===== src/rtl/tilemap_fetch_ctrl.sv =====
// ---------------------------------------------------------------------------
// tilemap_fetch_ctrl
//
// Per-scanline tilemap fetch sequencer. A line_start strobe launches a walk
// over the tile columns of the requested pixel row. For every column the
// block presents row/col to the external tilemap address decoder, requests
// the shared video RAM for the tile code and color, reads the tile ROM slice
// for the row, and writes one 8-pixel entry into the line buffer.
//
// Ports
//   clk, rst_L              system clock, async active-low reset
//   line_start, line_row    fetch strobe and the pixel row it refers to
//   busy, line_done         sequencer activity / one-cycle completion pulse
//   overrun                 sticky: line_start seen while a line was in flight
//   dcd_row, dcd_col        row/col to the address decoder
//   dcd_addr                decoder result (combinational from dcd_row/col)
//   vram_req/addr/gnt       video RAM request handshake shared with the CPU
//   vram_code, vram_color   read data, valid the cycle after the grant
//   rom_addr, rom_data      tile ROM address and the row slice one cycle later
//   lb_we, lb_addr, lb_data line buffer write port
//
// State table
//   state   | meaning
//   IDLE    | waiting for line_start
//   REQ     | video RAM requested for the current tile, waiting for grant
//   VWAIT   | grant taken; code/color arrive at the end of this cycle
//   ROM     | tile ROM address presented
//   WR      | ROM slice valid; line buffer entry written
//   DONE    | line complete, line_done pulsed
// ---------------------------------------------------------------------------
module tilemap_fetch_ctrl #(
    parameter int NUM_TILES = 28,
    parameter int NUM_ROWS  = 288
) (
    input  logic        clk,
    input  logic        rst_L,
    input  logic        line_start,
    input  logic [8:0]  line_row,
    output logic        busy,
    output logic        line_done,
    output logic        overrun,
    output logic [8:0]  dcd_row,
    output logic [9:0]  dcd_col,
    input  logic [15:0] dcd_addr,
    output logic        vram_req,
    output logic [15:0] vram_addr,
    input  logic        vram_gnt,
    input  logic [7:0]  vram_code,
    input  logic [7:0]  vram_color,
    output logic [10:0] rom_addr,
    input  logic [15:0] rom_data,
    output logic        lb_we,
    output logic [4:0]  lb_addr,
    output logic [21:0] lb_data
);

    typedef enum logic [2:0] {
        S_IDLE  = 3'd0,
        S_REQ   = 3'd1,
        S_VWAIT = 3'd2,
        S_ROM   = 3'd3,
        S_WR    = 3'd4,
        S_DONE  = 3'd5
    } state_t;

    localparam logic [8:0] ROW_LIMIT = 9'(NUM_ROWS);
    localparam logic [4:0] LAST_TILE = 5'(NUM_TILES - 1);

    state_t      state_q;
    logic [8:0]  row_q;
    logic [4:0]  tile_q;
    logic [4:0]  tile_d;
    logic [5:0]  color_q;
    logic        busy_q;
    logic        done_q;
    logic        overrun_q;
    logic        req_q;
    logic [10:0] rom_addr_q;
    logic        we_q;
    logic [4:0]  lb_addr_q;
    logic        in_flight_d;

    // Only the low six color bits reach the line buffer.
    logic        unused_color_bits;
    assign unused_color_bits = ^vram_color[7:6];

    assign tile_d      = tile_q + 5'd1;
    assign in_flight_d = (state_q == S_REQ) || (state_q == S_VWAIT) ||
                         (state_q == S_ROM) || (state_q == S_WR);

    always_ff @(posedge clk or negedge rst_L) begin
        if (!rst_L) begin
            state_q    <= S_IDLE;
            row_q      <= '0;
            tile_q     <= '0;
            color_q    <= '0;
            busy_q     <= 1'b0;
            done_q     <= 1'b0;
            overrun_q  <= 1'b0;
            req_q      <= 1'b0;
            rom_addr_q <= '0;
            we_q       <= 1'b0;
            lb_addr_q  <= '0;
        end else begin
            done_q <= 1'b0;
            we_q   <= 1'b0;

            // A strobe during an active fetch is dropped but remembered.
            if (line_start && in_flight_d) begin
                overrun_q <= 1'b1;
            end

            case (state_q)
                // DONE accepts a new line exactly like IDLE, giving
                // back-to-back lines with no idle gap.
                S_IDLE, S_DONE: begin
                    if (line_start) begin
                        row_q  <= line_row;
                        tile_q <= '0;
                        busy_q <= 1'b1;
                        if (line_row < ROW_LIMIT) begin
                            state_q <= S_REQ;
                            req_q   <= 1'b1;
                        end else begin
                            state_q <= S_DONE;
                            done_q  <= 1'b1;
                        end
                    end else begin
                        state_q <= S_IDLE;
                        busy_q  <= 1'b0;
                    end
                end

                S_REQ: begin
                    if (vram_gnt) begin
                        req_q   <= 1'b0;
                        state_q <= S_VWAIT;
                    end
                end

                S_VWAIT: begin
                    color_q    <= vram_color[5:0];
                    rom_addr_q <= {vram_code, row_q[2:0]};
                    state_q    <= S_ROM;
                end

                S_ROM: begin
                    rom_addr_q <= '0;
                    we_q       <= 1'b1;
                    lb_addr_q  <= tile_q;
                    state_q    <= S_WR;
                end

                S_WR: begin
                    lb_addr_q <= '0;
                    if (tile_q == LAST_TILE) begin
                        state_q <= S_DONE;
                        done_q  <= 1'b1;
                    end else begin
                        tile_q  <= tile_d;
                        req_q   <= 1'b1;
                        state_q <= S_REQ;
                    end
                end

                default: begin
                    state_q <= S_IDLE;
                    busy_q  <= 1'b0;
                    req_q   <= 1'b0;
                end
            endcase
        end
    end

    assign busy      = busy_q;
    assign line_done = done_q;
    assign overrun   = overrun_q;
    assign dcd_row   = row_q;
    assign dcd_col   = {2'b00, tile_q, 3'b000};
    assign vram_req  = req_q;
    assign rom_addr  = rom_addr_q;
    assign lb_we     = we_q;
    assign lb_addr   = lb_addr_q;

    // dcd_row/dcd_col are held for the whole REQ state, so the decoder
    // output is stable while the request is pending.
    assign vram_addr = req_q ? dcd_addr : 16'h0000;

    // The ROM slice only becomes valid during WR, so the line buffer data
    // is assembled combinationally in that cycle.
    assign lb_data   = we_q ? {color_q, rom_data} : 22'h000000;

endmodule


===== config.mk =====
export PLATFORM = asap7
export DESIGN_NAME = tilemap_fetch_ctrl
export DESIGN_NICKNAME = d
export VERILOG_FILES = /design/src/rtl/tilemap_fetch_ctrl.sv
export SDC_FILE = /design/constraint.sdc
export NUM_CORES = 1
export LEC_CHECK = 0
export BUFFER_PORTS_ARGS = -buffer_cell BUFx2_ASAP7_75t_R
export CELL_PAD_IN_SITES_DETAIL_PLACEMENT = 2
export CELL_PAD_IN_SITES_GLOBAL_PLACEMENT = 2
export CORE_MARGIN = 1.5
export CORE_UTILIZATION = 25
export CORNER = TC
export CTS_CLUSTER_DIAMETER = 8
export DETAILED_ROUTE_END_ITERATION = 10
export PLACE_DENSITY_LB_ADDON = 0.1
export SLEW_MARGIN = 20
export SYNTH_ARGS = -nofsm -noshare
export SYNTH_HDL_FRONTEND = slang
export SYNTH_SLANG_ARGS = --single-unit

===== constraint.sdc =====
# times in ps, capacitances in fF
create_clock -name clk -period 220 [get_ports clk]
set_clock_uncertainty 5 [all_clocks]
set_input_delay 33 -clock clk [delete_from_list [all_inputs] [get_ports clk]]
set_output_delay 33 -clock clk [all_outputs]
set_load 2 [all_outputs]

===== asap7_excerpts/config.mk =====
# From asap7/config.mk (excerpt)
# A value set with ?= is a default, which the design's own settings replace.
export DONT_USE_CELLS          = *x1p*_ASAP7* *xp*_ASAP7*
export DONT_USE_CELLS          += SDF* ICG*
export MIN_ROUTING_LAYER       ?= M2
export MIN_CLK_ROUTING_LAYER   ?= M4
export MAX_ROUTING_LAYER       ?= M7

===== asap7_excerpts/tech.lef =====
# From asap7/lef/asap7_tech_1x_201209.lef (excerpt)
LAYER M1
  TYPE ROUTING ;
  DIRECTION VERTICAL ;
  PITCH 0.036 ;
  WIDTH 0.018 ;
END M1
LAYER M2
  TYPE ROUTING ;
  DIRECTION HORIZONTAL ;
  WIDTH 0.018 ;
  PITCH 0.045 0.036 ;
END M2
LAYER M3
  TYPE ROUTING ;
  DIRECTION VERTICAL ;
  PITCH 0.036 ;
  WIDTH 0.018 ;
END M3
LAYER M4
  TYPE ROUTING ;
  DIRECTION HORIZONTAL ;
  PITCH 0.048 ;
  WIDTH 0.024 ;
END M4
LAYER M5
  TYPE ROUTING ;
  DIRECTION VERTICAL ;
  PITCH 0.048 ;
  WIDTH 0.024 ;
END M5
LAYER M6
  TYPE ROUTING ;
  DIRECTION HORIZONTAL ;
  PITCH 0.064 ;
  WIDTH 0.032 ;
END M6
LAYER M7
  TYPE ROUTING ;
  DIRECTION VERTICAL ;
  PITCH 0.064 ;
  WIDTH 0.032 ;
  TYPE ROUTING ;
  DIRECTION VERTICAL ;
END M7
# From asap7/lef/asap7sc7p5t_28_R_1x_220121a.lef (excerpt)
SITE asap7sc7p5t
  CLASS CORE ;
  SIZE 0.054 BY 0.270 ;
END asap7sc7p5t

===== asap7_excerpts/setRC.tcl =====
# From asap7/setRC.tcl (excerpt)
# Resistance in kohm and capacitance in fF, per um of wire. Final timing uses extracted values instead.
set_layer_rc -layer M2 -resistance 4.62311E-02 -capacitance 1.84542E-01
set_layer_rc -layer M3 -resistance 3.63251E-02 -capacitance 1.53955E-01
set_layer_rc -layer M4 -resistance 2.03083E-02 -capacitance 1.89434E-01
set_layer_rc -layer M5 -resistance 1.93005E-02 -capacitance 1.71593E-01
set_layer_rc -layer M6 -resistance 1.18619E-02 -capacitance 1.76146E-01
set_layer_rc -layer M7 -resistance 1.25311E-02 -capacitance 1.47030E-01
set_wire_rc -signal -resistance 3.23151E-02 -capacitance 1.73323E-01
set_wire_rc -clock -resistance 5.13971E-02 -capacitance 1.44549E-01

===== asap7_excerpts/cells.lib =====
/* Parts of the Liberty data used for synthesis and timing (excerpt, values as in the source). It
   holds, for a selection of cell families, the type with the most total area after synthesis of the
   first run. Some cells of the worst setup path after layout of the first run are included. Some of
   that path's arcs have their delay table, with only the index points near the path's slews and
   loads. The other tables are samples, cut to their first index points. Units and nominal
   conditions, the same in each file, are given once. Everything else is left out. */
/* asap7/lib/NLDM/asap7sc7p5t_AO_RVT_TT_nldm_211120.lib.gz */
library (asap7sc7p5t_AO_RVT_TT_nldm_211120) {
  delay_model : table_lookup;
  capacitive_load_unit (1,ff);
  leakage_power_unit : "1pW";
  time_unit : "1ps";
  voltage_unit : "1V";
  input_threshold_pct_fall : 50;
  input_threshold_pct_rise : 50;
  nom_temperature : 25;
  nom_voltage : 0.7;
  output_threshold_pct_fall : 50;
  output_threshold_pct_rise : 50;
  slew_lower_threshold_pct_fall : 10;
  slew_lower_threshold_pct_rise : 10;
  slew_upper_threshold_pct_fall : 90;
  slew_upper_threshold_pct_rise : 90;
  operating_conditions (PVT_0P7V_25C) {
    process : 1;
    temperature : 25;
    voltage : 0.7;
  }
  cell (AO21x1_ASAP7_75t_R) {
    area : 0.08748;
    leakage_power () {
      value : 121.333;
    }
    pin (Y) {
      direction : output;
      function : "(A1 * A2) + (B)";
    }
    pin (A1) {
      direction : input;
      capacitance : 0.556025;
    }
    pin (A2) {
      direction : input;
      capacitance : 0.57002;
    }
    pin (B) {
      direction : input;
      capacitance : 0.570737;
    }
  }
}
/* asap7/lib/NLDM/asap7sc7p5t_INVBUF_RVT_TT_nldm_220122.lib.gz */
library (asap7sc7p5t_INVBUF_RVT_TT_nldm_211120) {
  lu_table_template (delay_template_7x7_x1) {
    variable_1 : input_net_transition;
    variable_2 : total_output_net_capacitance;
  }
  cell (BUFx6f_ASAP7_75t_R) {
    area : 0.1458;
    pin (Y) {
      direction : output;
      function : "A";
      timing () {
        related_pin : "A";
        timing_sense : positive_unate;
        timing_type : combinational;
        cell_rise (delay_template_7x7_x1) {
          index_1 ("5, 10, 20");
          index_2 ("2.88, 5.76, 11.52");
          values ( \
            "14.6889, 17.1104, 21.3629", \
            "16.4199, 18.8364, 23.095", \
            "19.7255, 22.1322, 26.3731" \
          );
        }
        cell_fall (delay_template_7x7_x1) {
          index_1 ("20, 40, 80");
          index_2 ("2.88, 5.76, 11.52");
          values ( \
            "21.2604, 23.4789, 27.2467", \
            "27.2737, 29.6023, 33.501", \
            "35.5785, 38.1133, 42.1747" \
          );
        }
      }
    }
    pin (A) {
      direction : input;
      capacitance : 1.20287;
    }
  }
  cell (INVx2_ASAP7_75t_R) {
    area : 0.05832;
    pin (Y) {
      direction : output;
      function : "!A";
      timing () {
        related_pin : "A";
        timing_sense : negative_unate;
        timing_type : combinational;
        cell_rise (delay_template_7x7_x1) {
          index_1 ("10, 20, 40");
          index_2 ("1.44, 2.88");
          values ( \
            "8.27935, 11.1874", \
            "11.0707, 14.8192", \
            "14.8689, 20.0835" \
          );
        }
      }
    }
    pin (A) {
      direction : input;
      capacitance : 1.19281;
    }
  }
}
/* asap7/lib/NLDM/asap7sc7p5t_SEQ_RVT_TT_nldm_220123.lib */
library (asap7sc7p5t_SEQ_RVT_TT_nldm_220123) {
  lu_table_template (delay_template_7x7) {
    variable_1 : input_net_transition;
    variable_2 : total_output_net_capacitance;
  }
  power_lut_template (passive_power_template_7x1) {
    variable_1 : input_transition_time;
  }
  cell (DFFASRHQNx1_ASAP7_75t_R) {
    area : 0.37908;
    leakage_power () {
      value : 288.555;
    }
    pin (QN) {
      direction : output;
      function : "IQN";
      timing () {
        related_pin : "CLK";
        timing_sense : non_unate;
        timing_type : rising_edge;
        cell_fall (delay_template_7x7) {
          index_1 ("20, 40");
          index_2 ("0.72, 1.44");
          values ( \
            "57.3852, 63.2169", \
            "63.0432, 68.8819" \
          );
        }
      }
    }
    pin (CLK) {
      direction : input;
      capacitance : 0.462899;
      internal_power () {
        when : "(!D * !RESETN * !SETN * !QN)";
        rise_power (passive_power_template_7x1) {
          index_1 ("5, 10");
          values ( \
            "0.267014, 0.264108" \
          );
        }
      }
    }
    pin (D) {
      direction : input;
      capacitance : 0.561679;
    }
    pin (RESETN) {
      direction : input;
      capacitance : 0.73979;
    }
    pin (SETN) {
      direction : input;
      capacitance : 1.07945;
    }
    ff (IQN,IQNN) {
      clear : "!SETN";
      clocked_on : "CLK";
      next_state : "!D";
      preset : "!RESETN";
    }
  }
}
/* asap7/lib/NLDM/asap7sc7p5t_SIMPLE_RVT_TT_nldm_211120.lib.gz */
library (asap7sc7p5t_SIMPLE_RVT_TT_nldm_211120) {
  lu_table_template (delay_template_7x7_x1) {
    variable_1 : input_net_transition;
    variable_2 : total_output_net_capacitance;
  }
  cell (AND2x2_ASAP7_75t_R) {
    area : 0.08748;
    leakage_power () {
      value : 149.786;
    }
    pin (Y) {
      direction : output;
      function : "(A * B)";
      timing () {
        related_pin : "A";
        timing_sense : positive_unate;
        timing_type : combinational;
        cell_rise (delay_template_7x7_x1) {
          index_1 ("10, 20");
          index_2 ("1.44, 2.88, 5.76");
          values ( \
            "20.8447, 24.452, 30.7625", \
            "23.1758, 26.7769, 33.0713" \
          );
        }
      }
    }
    pin (A) {
      direction : input;
      capacitance : 0.483326;
    }
    pin (B) {
      direction : input;
      capacitance : 0.526322;
    }
  }
}

Use of the excerpt's cells after synthesis of the first run
- cells by type (cell type ; number ; area of all instances (um^2)):
    DFFASRHQNx1 ; 44 ; 16.680
    AND2x2 ; 37 ; 3.237
    AO21x1 ; 32 ; 2.799
    BUFx6f ; 5 ; 0.729
    INVx2 ; 4 ; 0.233
    types not in the excerpt (28) ; 150 ; 12.335
    all cells ; 272 ; 36.013

Worst setup path after layout of the first run, arc by arc
Extracted parasitics: loads include the wires, and delays are computed at the effective capacitance, not at the whole load.
- path kind: reg-to-output
- clock arrival at the launching flip-flop: 56.4 ps
- arc by arc (cell type ; timing arc ; transitions ; input wire delay (ps) ; input slew (ps) ; load capacitance (fF) ; arc delay (ps) ; output arrival (ps)):
    DFFASRHQNx1 ; CLK->QN ; rise->fall ; 0.0 ; 24.4 ; 1.26 ; 62.9 ; 119.3
    BUFx6f ; A->Y ; fall->fall ; 0.1 ; 25.9 ; 11.25 ; 28.4 ; 147.8
    INVx2 ; A->Y ; fall->rise ; 1.0 ; 18.9 ; 2.77 ; 14.0 ; 162.8
    AND2x2 ; A->Y ; rise->rise ; 0.3 ; 16.8 ; 1.63 ; 22.8 ; 185.9
    BUFx6f ; A->Y ; rise->rise ; 0.2 ; 12.7 ; 2.35 ; 16.8 ; 202.9
- arrival time: 203.2 ps
- required time: 182.0 ps
- slack: -21.2 ps

==> impl_metrics.toml, run 1 <==
[worst_setup_path]
worst_path_max_delay_cell = "DFFASRHQNx1"
critPathTopFamily = "flip-flops"
cp.arrival_ps = 203
path_cells = "BUFx6f, INVx2, AND2x2, BUFx6f"
path_depth = 4
r2r_start = "state_q[0]"
worstPathRequired_ps = 182
worst_path_most_repeated_cell = "BUFx6f"
rr_worst_depth = 6
cp-startpoint = "lb_we"
path_buf_inv = 3
max_stage_delay_ps = 63
path_class = "flop to output port"
crit_fanout = 4
r2r_end = "dcd_row[3]"
setup.worst_path.end_class = "output port"
crit_end = "lb_data[4]"
startpoint_type = "flop"
reg2reg_slack_ps = -16

[synth]
synthCells = 272
synth_area_per_cell_um2 = 0.132
ys_types = 33
synth_warnings = 1
yosysSeqAreaShare = 0.463
synth.cell_area_um2 = 36.0
ys_seq_elements = 44
synth_ff_type = "DFFASRHQNx1"
synth-async-reset-ratio = 1.00

[finish]
finish.utilization = 0.435
nets = 577
layout_commonest_cell = "BUFx2"
layout-drive-gt1-share = 0.581
layout_common_cells = "114 x BUFx2, 55 x BUFx6f, 44 x DFFASRHQNx1, 44 x TIEHIx1, 37 x INVx1"
antenna_cells = 0
area_growth_pct = 72.1

[power]
power.static_leakage_nw = 60.6
powerDensity_nw_per_um2 = 27000
peakVddDrop_mv = 5.09

[clock_network]
clkTransAtPathRegs_ps = 26
ctsHtreeMaxLevel = 2
cts.root.buffer_cell = "BUFx4"
insertion_delay_ps = 58
clockBufferDepth = 2
cts_tree = "done"
cts.sinks = 44
cts_made_buffers = 5

[floorplanning]
rows = 44
die_area_um2 = 225
ios = 139
core_region_area_um2 = 142
initial_core_util = 0.253
die_x_um = 15.0
die_y_um = 15.0

[sta]
setup_viol = 66
slew_viol_final = 0
finalHoldViolCount = 0
setup_slack_ps = -21.2
period_share = 1.10
fin_crit_ps = 241
rsz0062_at_grt = "true"
timing.slew.headroom = 0.717
hold_slack_ps = 4.45
fmax_mhz = 4150
tightest_slew_ps = 90.6

[detailed_routing]
ant_nets = 0
drt_iter0_drc = 70
vias_per_cell = 5.48
routed_wl_um = 1220
wire_per_inst_um = 2.02
vias = 3310
dr.pass1.iters = 3
drc = 0

[grt]
grtUsageTotal = 0.0625
grt-ovfl-total = 0
grt_max_degree = 45
grt_pass1_vias = 3421
grt_pass1_wl_um = 1810

[outcome]
status = "finished, violations left"
violations = "setup timing"

[min_path]
hold_depth = 3
hold_path_class = "primary input to flop"

[place]
pre_cts_ws_ps = -18.9
dp_hpwl_um = 880
port_buffers = 131
gp_congestion = 0.536

[flow_run]
max_cap_viol_count = 0
==> logic make-up (layout without fill, tap and decap cells) <==
group,after synthesis,after routing,share of synthesized area
and+or+nand+nor,98,98,0.247
buffers and inverters,67,264,0.113
AOI/OAI and AO/OA,58,58,0.162
DFF,44,44,0.463
other,2,49,0.00243
xor gates and xnor gates,2,2,0.00931
adders and majority gates,1,1,0.00364
==> synthesized netlist by cell type, drive strengths merged (2+ instances only) <==
cell type | count | area share
DFFASRHQN | 44 | 0.46
AO21 | 33 | 0.081
OR3 | 6 | 0.015
OR2 | 3 | 0.0097
NAND2 | 7 | 0.019
AO221 | 4 | 0.016
XNOR2 | 2 | 0.0093
NOR2 | 23 | 0.056
BUF | 21 | 0.054
AND2 | 37 | 0.090
OR4 | 3 | 0.0085
OA21 | 9 | 0.026
INV | 46 | 0.059
OA211 | 4 | 0.013
AO32 | 2 | 0.0065
AND4 | 2 | 0.0061
OAI21 | 4 | 0.013
AND3 | 16 | 0.039
==> worst min path at each step <==
stage / start / endpoint / slack [ps]
floorplan: rst_L / busy / 7
global placement: vram_req / vram_req / 53
detailed placement: vram_color[1] / color_q[1] / 53
CTS: rst_L / rom_addr[9] / 2
global route: line_row[4] / dcd_row[4] / 2
finish: line_row[4] / dcd_row[4] / 4
==> state kept, by name (all words and copies together), names as in the netlist <==
name / count
busy: 1
color_q: 6
dcd_row: 9
lb_addr: 5
lb_we: 1
line_done: 1
overrun: 1
rom_addr: 11
state_q: 3
tile_q: 5
vram_req: 1
==> final cells by class <==
cell class	count	area, um2
Multi-Input combinational cell	159	16.8
Timing Repair inverter	2	0.175
Tie cell	49	2.14
Sequential cell	44	16.7
Inverter	46	2.29
Fill cell	992	80.4
Timing Repair Buffer	209	20.6
Tap cell	88	2.57
Clock inverter	1	0.0875
Clock buffer	6	0.714
==> routing by layer <==
layer / wire (um) / vias to the layer above / GRT usage
M7: 0 / - / 0
M6: 0 / 0 / 0
M5: 80 / 0 / 0.0291
M4: 80 / 79 / 0.0208
M3: 594 / 171 / 0.125
M2: 462 / 1769 / 0.130
M1: - / 1291 / -
==> worst min-delay path: stages <==
cell    delay (ps)
BUFx2           15
BUFx2           17
AO21x1          20
==> timing repair <==
action	CTS	global route
pin swaps	7	10
setup endpoints to repair	85	85
gates resized for setup	81	75
setup buffers	9	9
hold endpoints to repair	68	4
hold buffers	25	1
cloned	0	6
==> report_power, final <==
part,switching (W),leakage [nW],internal [W]
logic,0.000497,52.4,0.000630
registers,0.0000684,7.15,0.000340
clock network,0.0000792,1.01,0.0000626
==> per-stage QoR <==
stage                     total power [W]  instances  area (um2)  TNS, ps
after floorplan                   0.00103        319        38.2     -150
after global placement            0.00126        547        51.1     -382
after detailed placement          0.00127        547        51.1     -427
after CTS                         0.00152        588        57.4    -1008
after global routing              0.00176        604        62.0    -1532
final                             0.00168        604        62.0     -950
Power figures use the tool's default switching activity.
==> inputs of run 2 (changes only) <==
--- a/config.mk
+++ b/config.mk
@@ -8,6 +8,7 @@
 export BUFFER_PORTS_ARGS = -buffer_cell BUFx2_ASAP7_75t_R
 export CELL_PAD_IN_SITES_DETAIL_PLACEMENT = 2
 export CELL_PAD_IN_SITES_GLOBAL_PLACEMENT = 2
+export CORE_ASPECT_RATIO = 0.9
 export CORE_MARGIN = 1.5
 export CORE_UTILIZATION = 25
 export CORNER = TC
==> run 2 against run 1 <==
The flow still finishes with violations (setup timing). Cell area is 3.8% higher. Flip-flop and latch count stayed put. Critical path depth is the same. Setup slack got worse by 7.5 ps. Hold slack got worse by 0.29 ps. Via count is 3.7% higher. Utilization increased by 2.5 points. Die area hardly changed. Clock power up 4%. Sequential power barely moved. Largest cell class unchanged.
==> impl_metrics.toml, run 2 (same netlist as run 1, synthesis figures left out) <==
[outcome]
status = "finished, violations left"
violations = "setup timing"

[detailed_routing]
m2_length_um = 486
ant_nets = 0
wl_m4_um = 77
drc = 0
routed_wl_um = 1250
wire_per_inst_um = 2.03
drt_iter0_drc = 65
wl_m3_um = 604
vias_per_cell = 5.60
vias = 3432
dr.pass1.iters = 4

[sta]
period_share = 1.13
slew_viol_final = 0
tightest_slew_ps = 67.7
setup_viol = 56
finalHoldViolCount = 0
fmax_mhz = 4020
hold_slack_ps = 4.16
fin_crit_ps = 249
rsz0062_at_grt = "true"
setup_slack_ps = -28.8
timing.slew.headroom = 0.788
setup_tns_ps = -1030

[finish]
fin_area_um2 = 64.3
nets = 591
finish.utilization = 0.460
fillers = 960
layout-drive-gt1-share = 0.608
seqCellArea_um2 = 16.7
layout_common_cells = "118 x BUFx2, 55 x BUFx6f, 44 x DFFASRHQNx1, 44 x TIEHIx1, 42 x BUFx3"
antenna_cells = 0
multiInputGateArea_um2 = 17.5
area_growth_pct = 78.7
largest_reg_flops = 11
layout_commonest_cell = "BUFx2"

[power]
powerDensity_nw_per_um2 = 27100
swShare = 0.385
seq_power_share = 0.236
power.static_leakage_nw = 65.0
peakVddDrop_mv = 6.93
p_comb_frac = 0.679
p_int_w = 0.00107
p_switching_w = 0.000671
clockPowerShare = 0.085

[worst_setup_path]
path_cells = "INVx2, BUFx6f, AND2x2, BUFx6f"
worstPathRequired_ps = 182
path_buf_inv = 3
max_stage_delay_ps = 70
worst_path_most_repeated_cell = "BUFx6f"
startpoint_type = "flop"
critPathTopFamily = "flip-flops"
cp.arrival_ps = 211
setup.worst_path.end_class = "output port"
worst_path_max_delay_cell = "DFFASRHQNx1"
crit_fanout = 8
path_class = "flop to output port"

[clock_network]
cts.root.buffer_cell = "BUFx4"
insertion_delay_ps = 60
cts_made_buffers = 5
cts.sinks = 44
clkTransAtPathRegs_ps = 26
clockBufferDepth = 2
ctsHtreeMaxLevel = 2
cts_tree = "done"

[place]
port_buffers = 131
dpl_cell_area_um2 = 51.2
dp_hpwl_um = 874
gp_congestion = 0.521

[floorplanning]
ios = 139
die_y_um = 14.4
initial_core_util = 0.257
core_region_area_um2 = 140
die_area_um2 = 225
die_x_um = 15.7
rows = 41

[grt]
grt_pass1_vias = 3254
grt_pass1_wl_um = 1790
grt_max_degree = 32
grtUsageTotal = 0.0625
grt-ovfl-total = 0

[flow_run]
max_cap_viol_count = 0

[min_path]
hold_path_class = "primary input to flop"
==> run 2: cell types whose count changed in the layout (fill, tap and decap cells not counted), sizes merged <==
cell  delta
INV      +1
BUF     +14
==> run 2: path summary, 6_finish.rpt <==
check	from	to	slack, ps	cells past startpoint
worst max-delay path	vram_req	vram_addr[15]	-29	4
worst min-delay path	vram_color[1]	color_q[1]	4	3
worst max register to register	tile_q[1]	tile_q[4]	-13	5
worst min register to register	overrun	overrun	64	2
max in group asynchronous	rst_L	lb_addr[3]	165	4
min in group asynchronous	rst_L	line_done	11	4
==> run 2: per-layer routing <==
metal / track usage / part of all wire
M2: 0.133 / 0.39
M3: 0.120 / 0.48
M4: 0.0275 / 0.062
M5: 0.0271 / 0.062
M6: 0 / 0
M7: 0 / 0
==> run 2: cell type report <==
| cell class | instances | share of cell area |
|---|---|---|
| Tie cell | 49 | 0.0333 |
| Inverter | 46 | 0.0354 |
| Tap cell | 82 | 0.0372 |
| Timing Repair inverter | 2 | 0.00317 |
| Sequential cell | 44 | 0.259 |
| Clock buffer | 6 | 0.0111 |
| Clock inverter | 2 | 0.00249 |
| Multi-Input combinational cell | 159 | 0.272 |
| Timing Repair Buffer | 223 | 0.346 |
==> run 2: worst register-to-register path, stage delays in order, from the launching register on <==
cell and delay [ps]:
DFFASRHQNx1 72, BUFx3 27, OR4x1 36, OA211x2 40, AO21x1 27, NAND2x1 11
==> run 2: timing repair <==
item,in CTS,in global routing
endpoints found under the setup margin,85,82
hold buffers,32,3
pin swaps,6,8
setup buffers,17,5
gates cloned,0,5
resized for setup,86,92
endpoints found under the hold margin,37,3
==> run 2: metrics by stage <==
stage / total power [W] / setup slack, ps / instances
6_report: 0.00174 / -28.8 / 613
3_3_place_gp: 0.00126 / -15.6 / 543
2_1_floorplan: 0.00103 / -15.8 / 319
5_1_grt: 0.00182 / -39.0 / 613
3_5_place_dp: 0.00127 / -16.4 / 543
4_1_cts: 0.00157 / -27.7 / 600
==> run 2: power groups by stage <==
stage                     sequential [W]  combinational, W  clock (W)
final                           0.000411           0.00118   0.000148
after detailed placement        0.000408          0.000865          0
after floorplan                 0.000402          0.000628          0
after global placement          0.000406          0.000857          0
after CTS                       0.000396           0.00102   0.000153
after global routing            0.000417           0.00124   0.000162
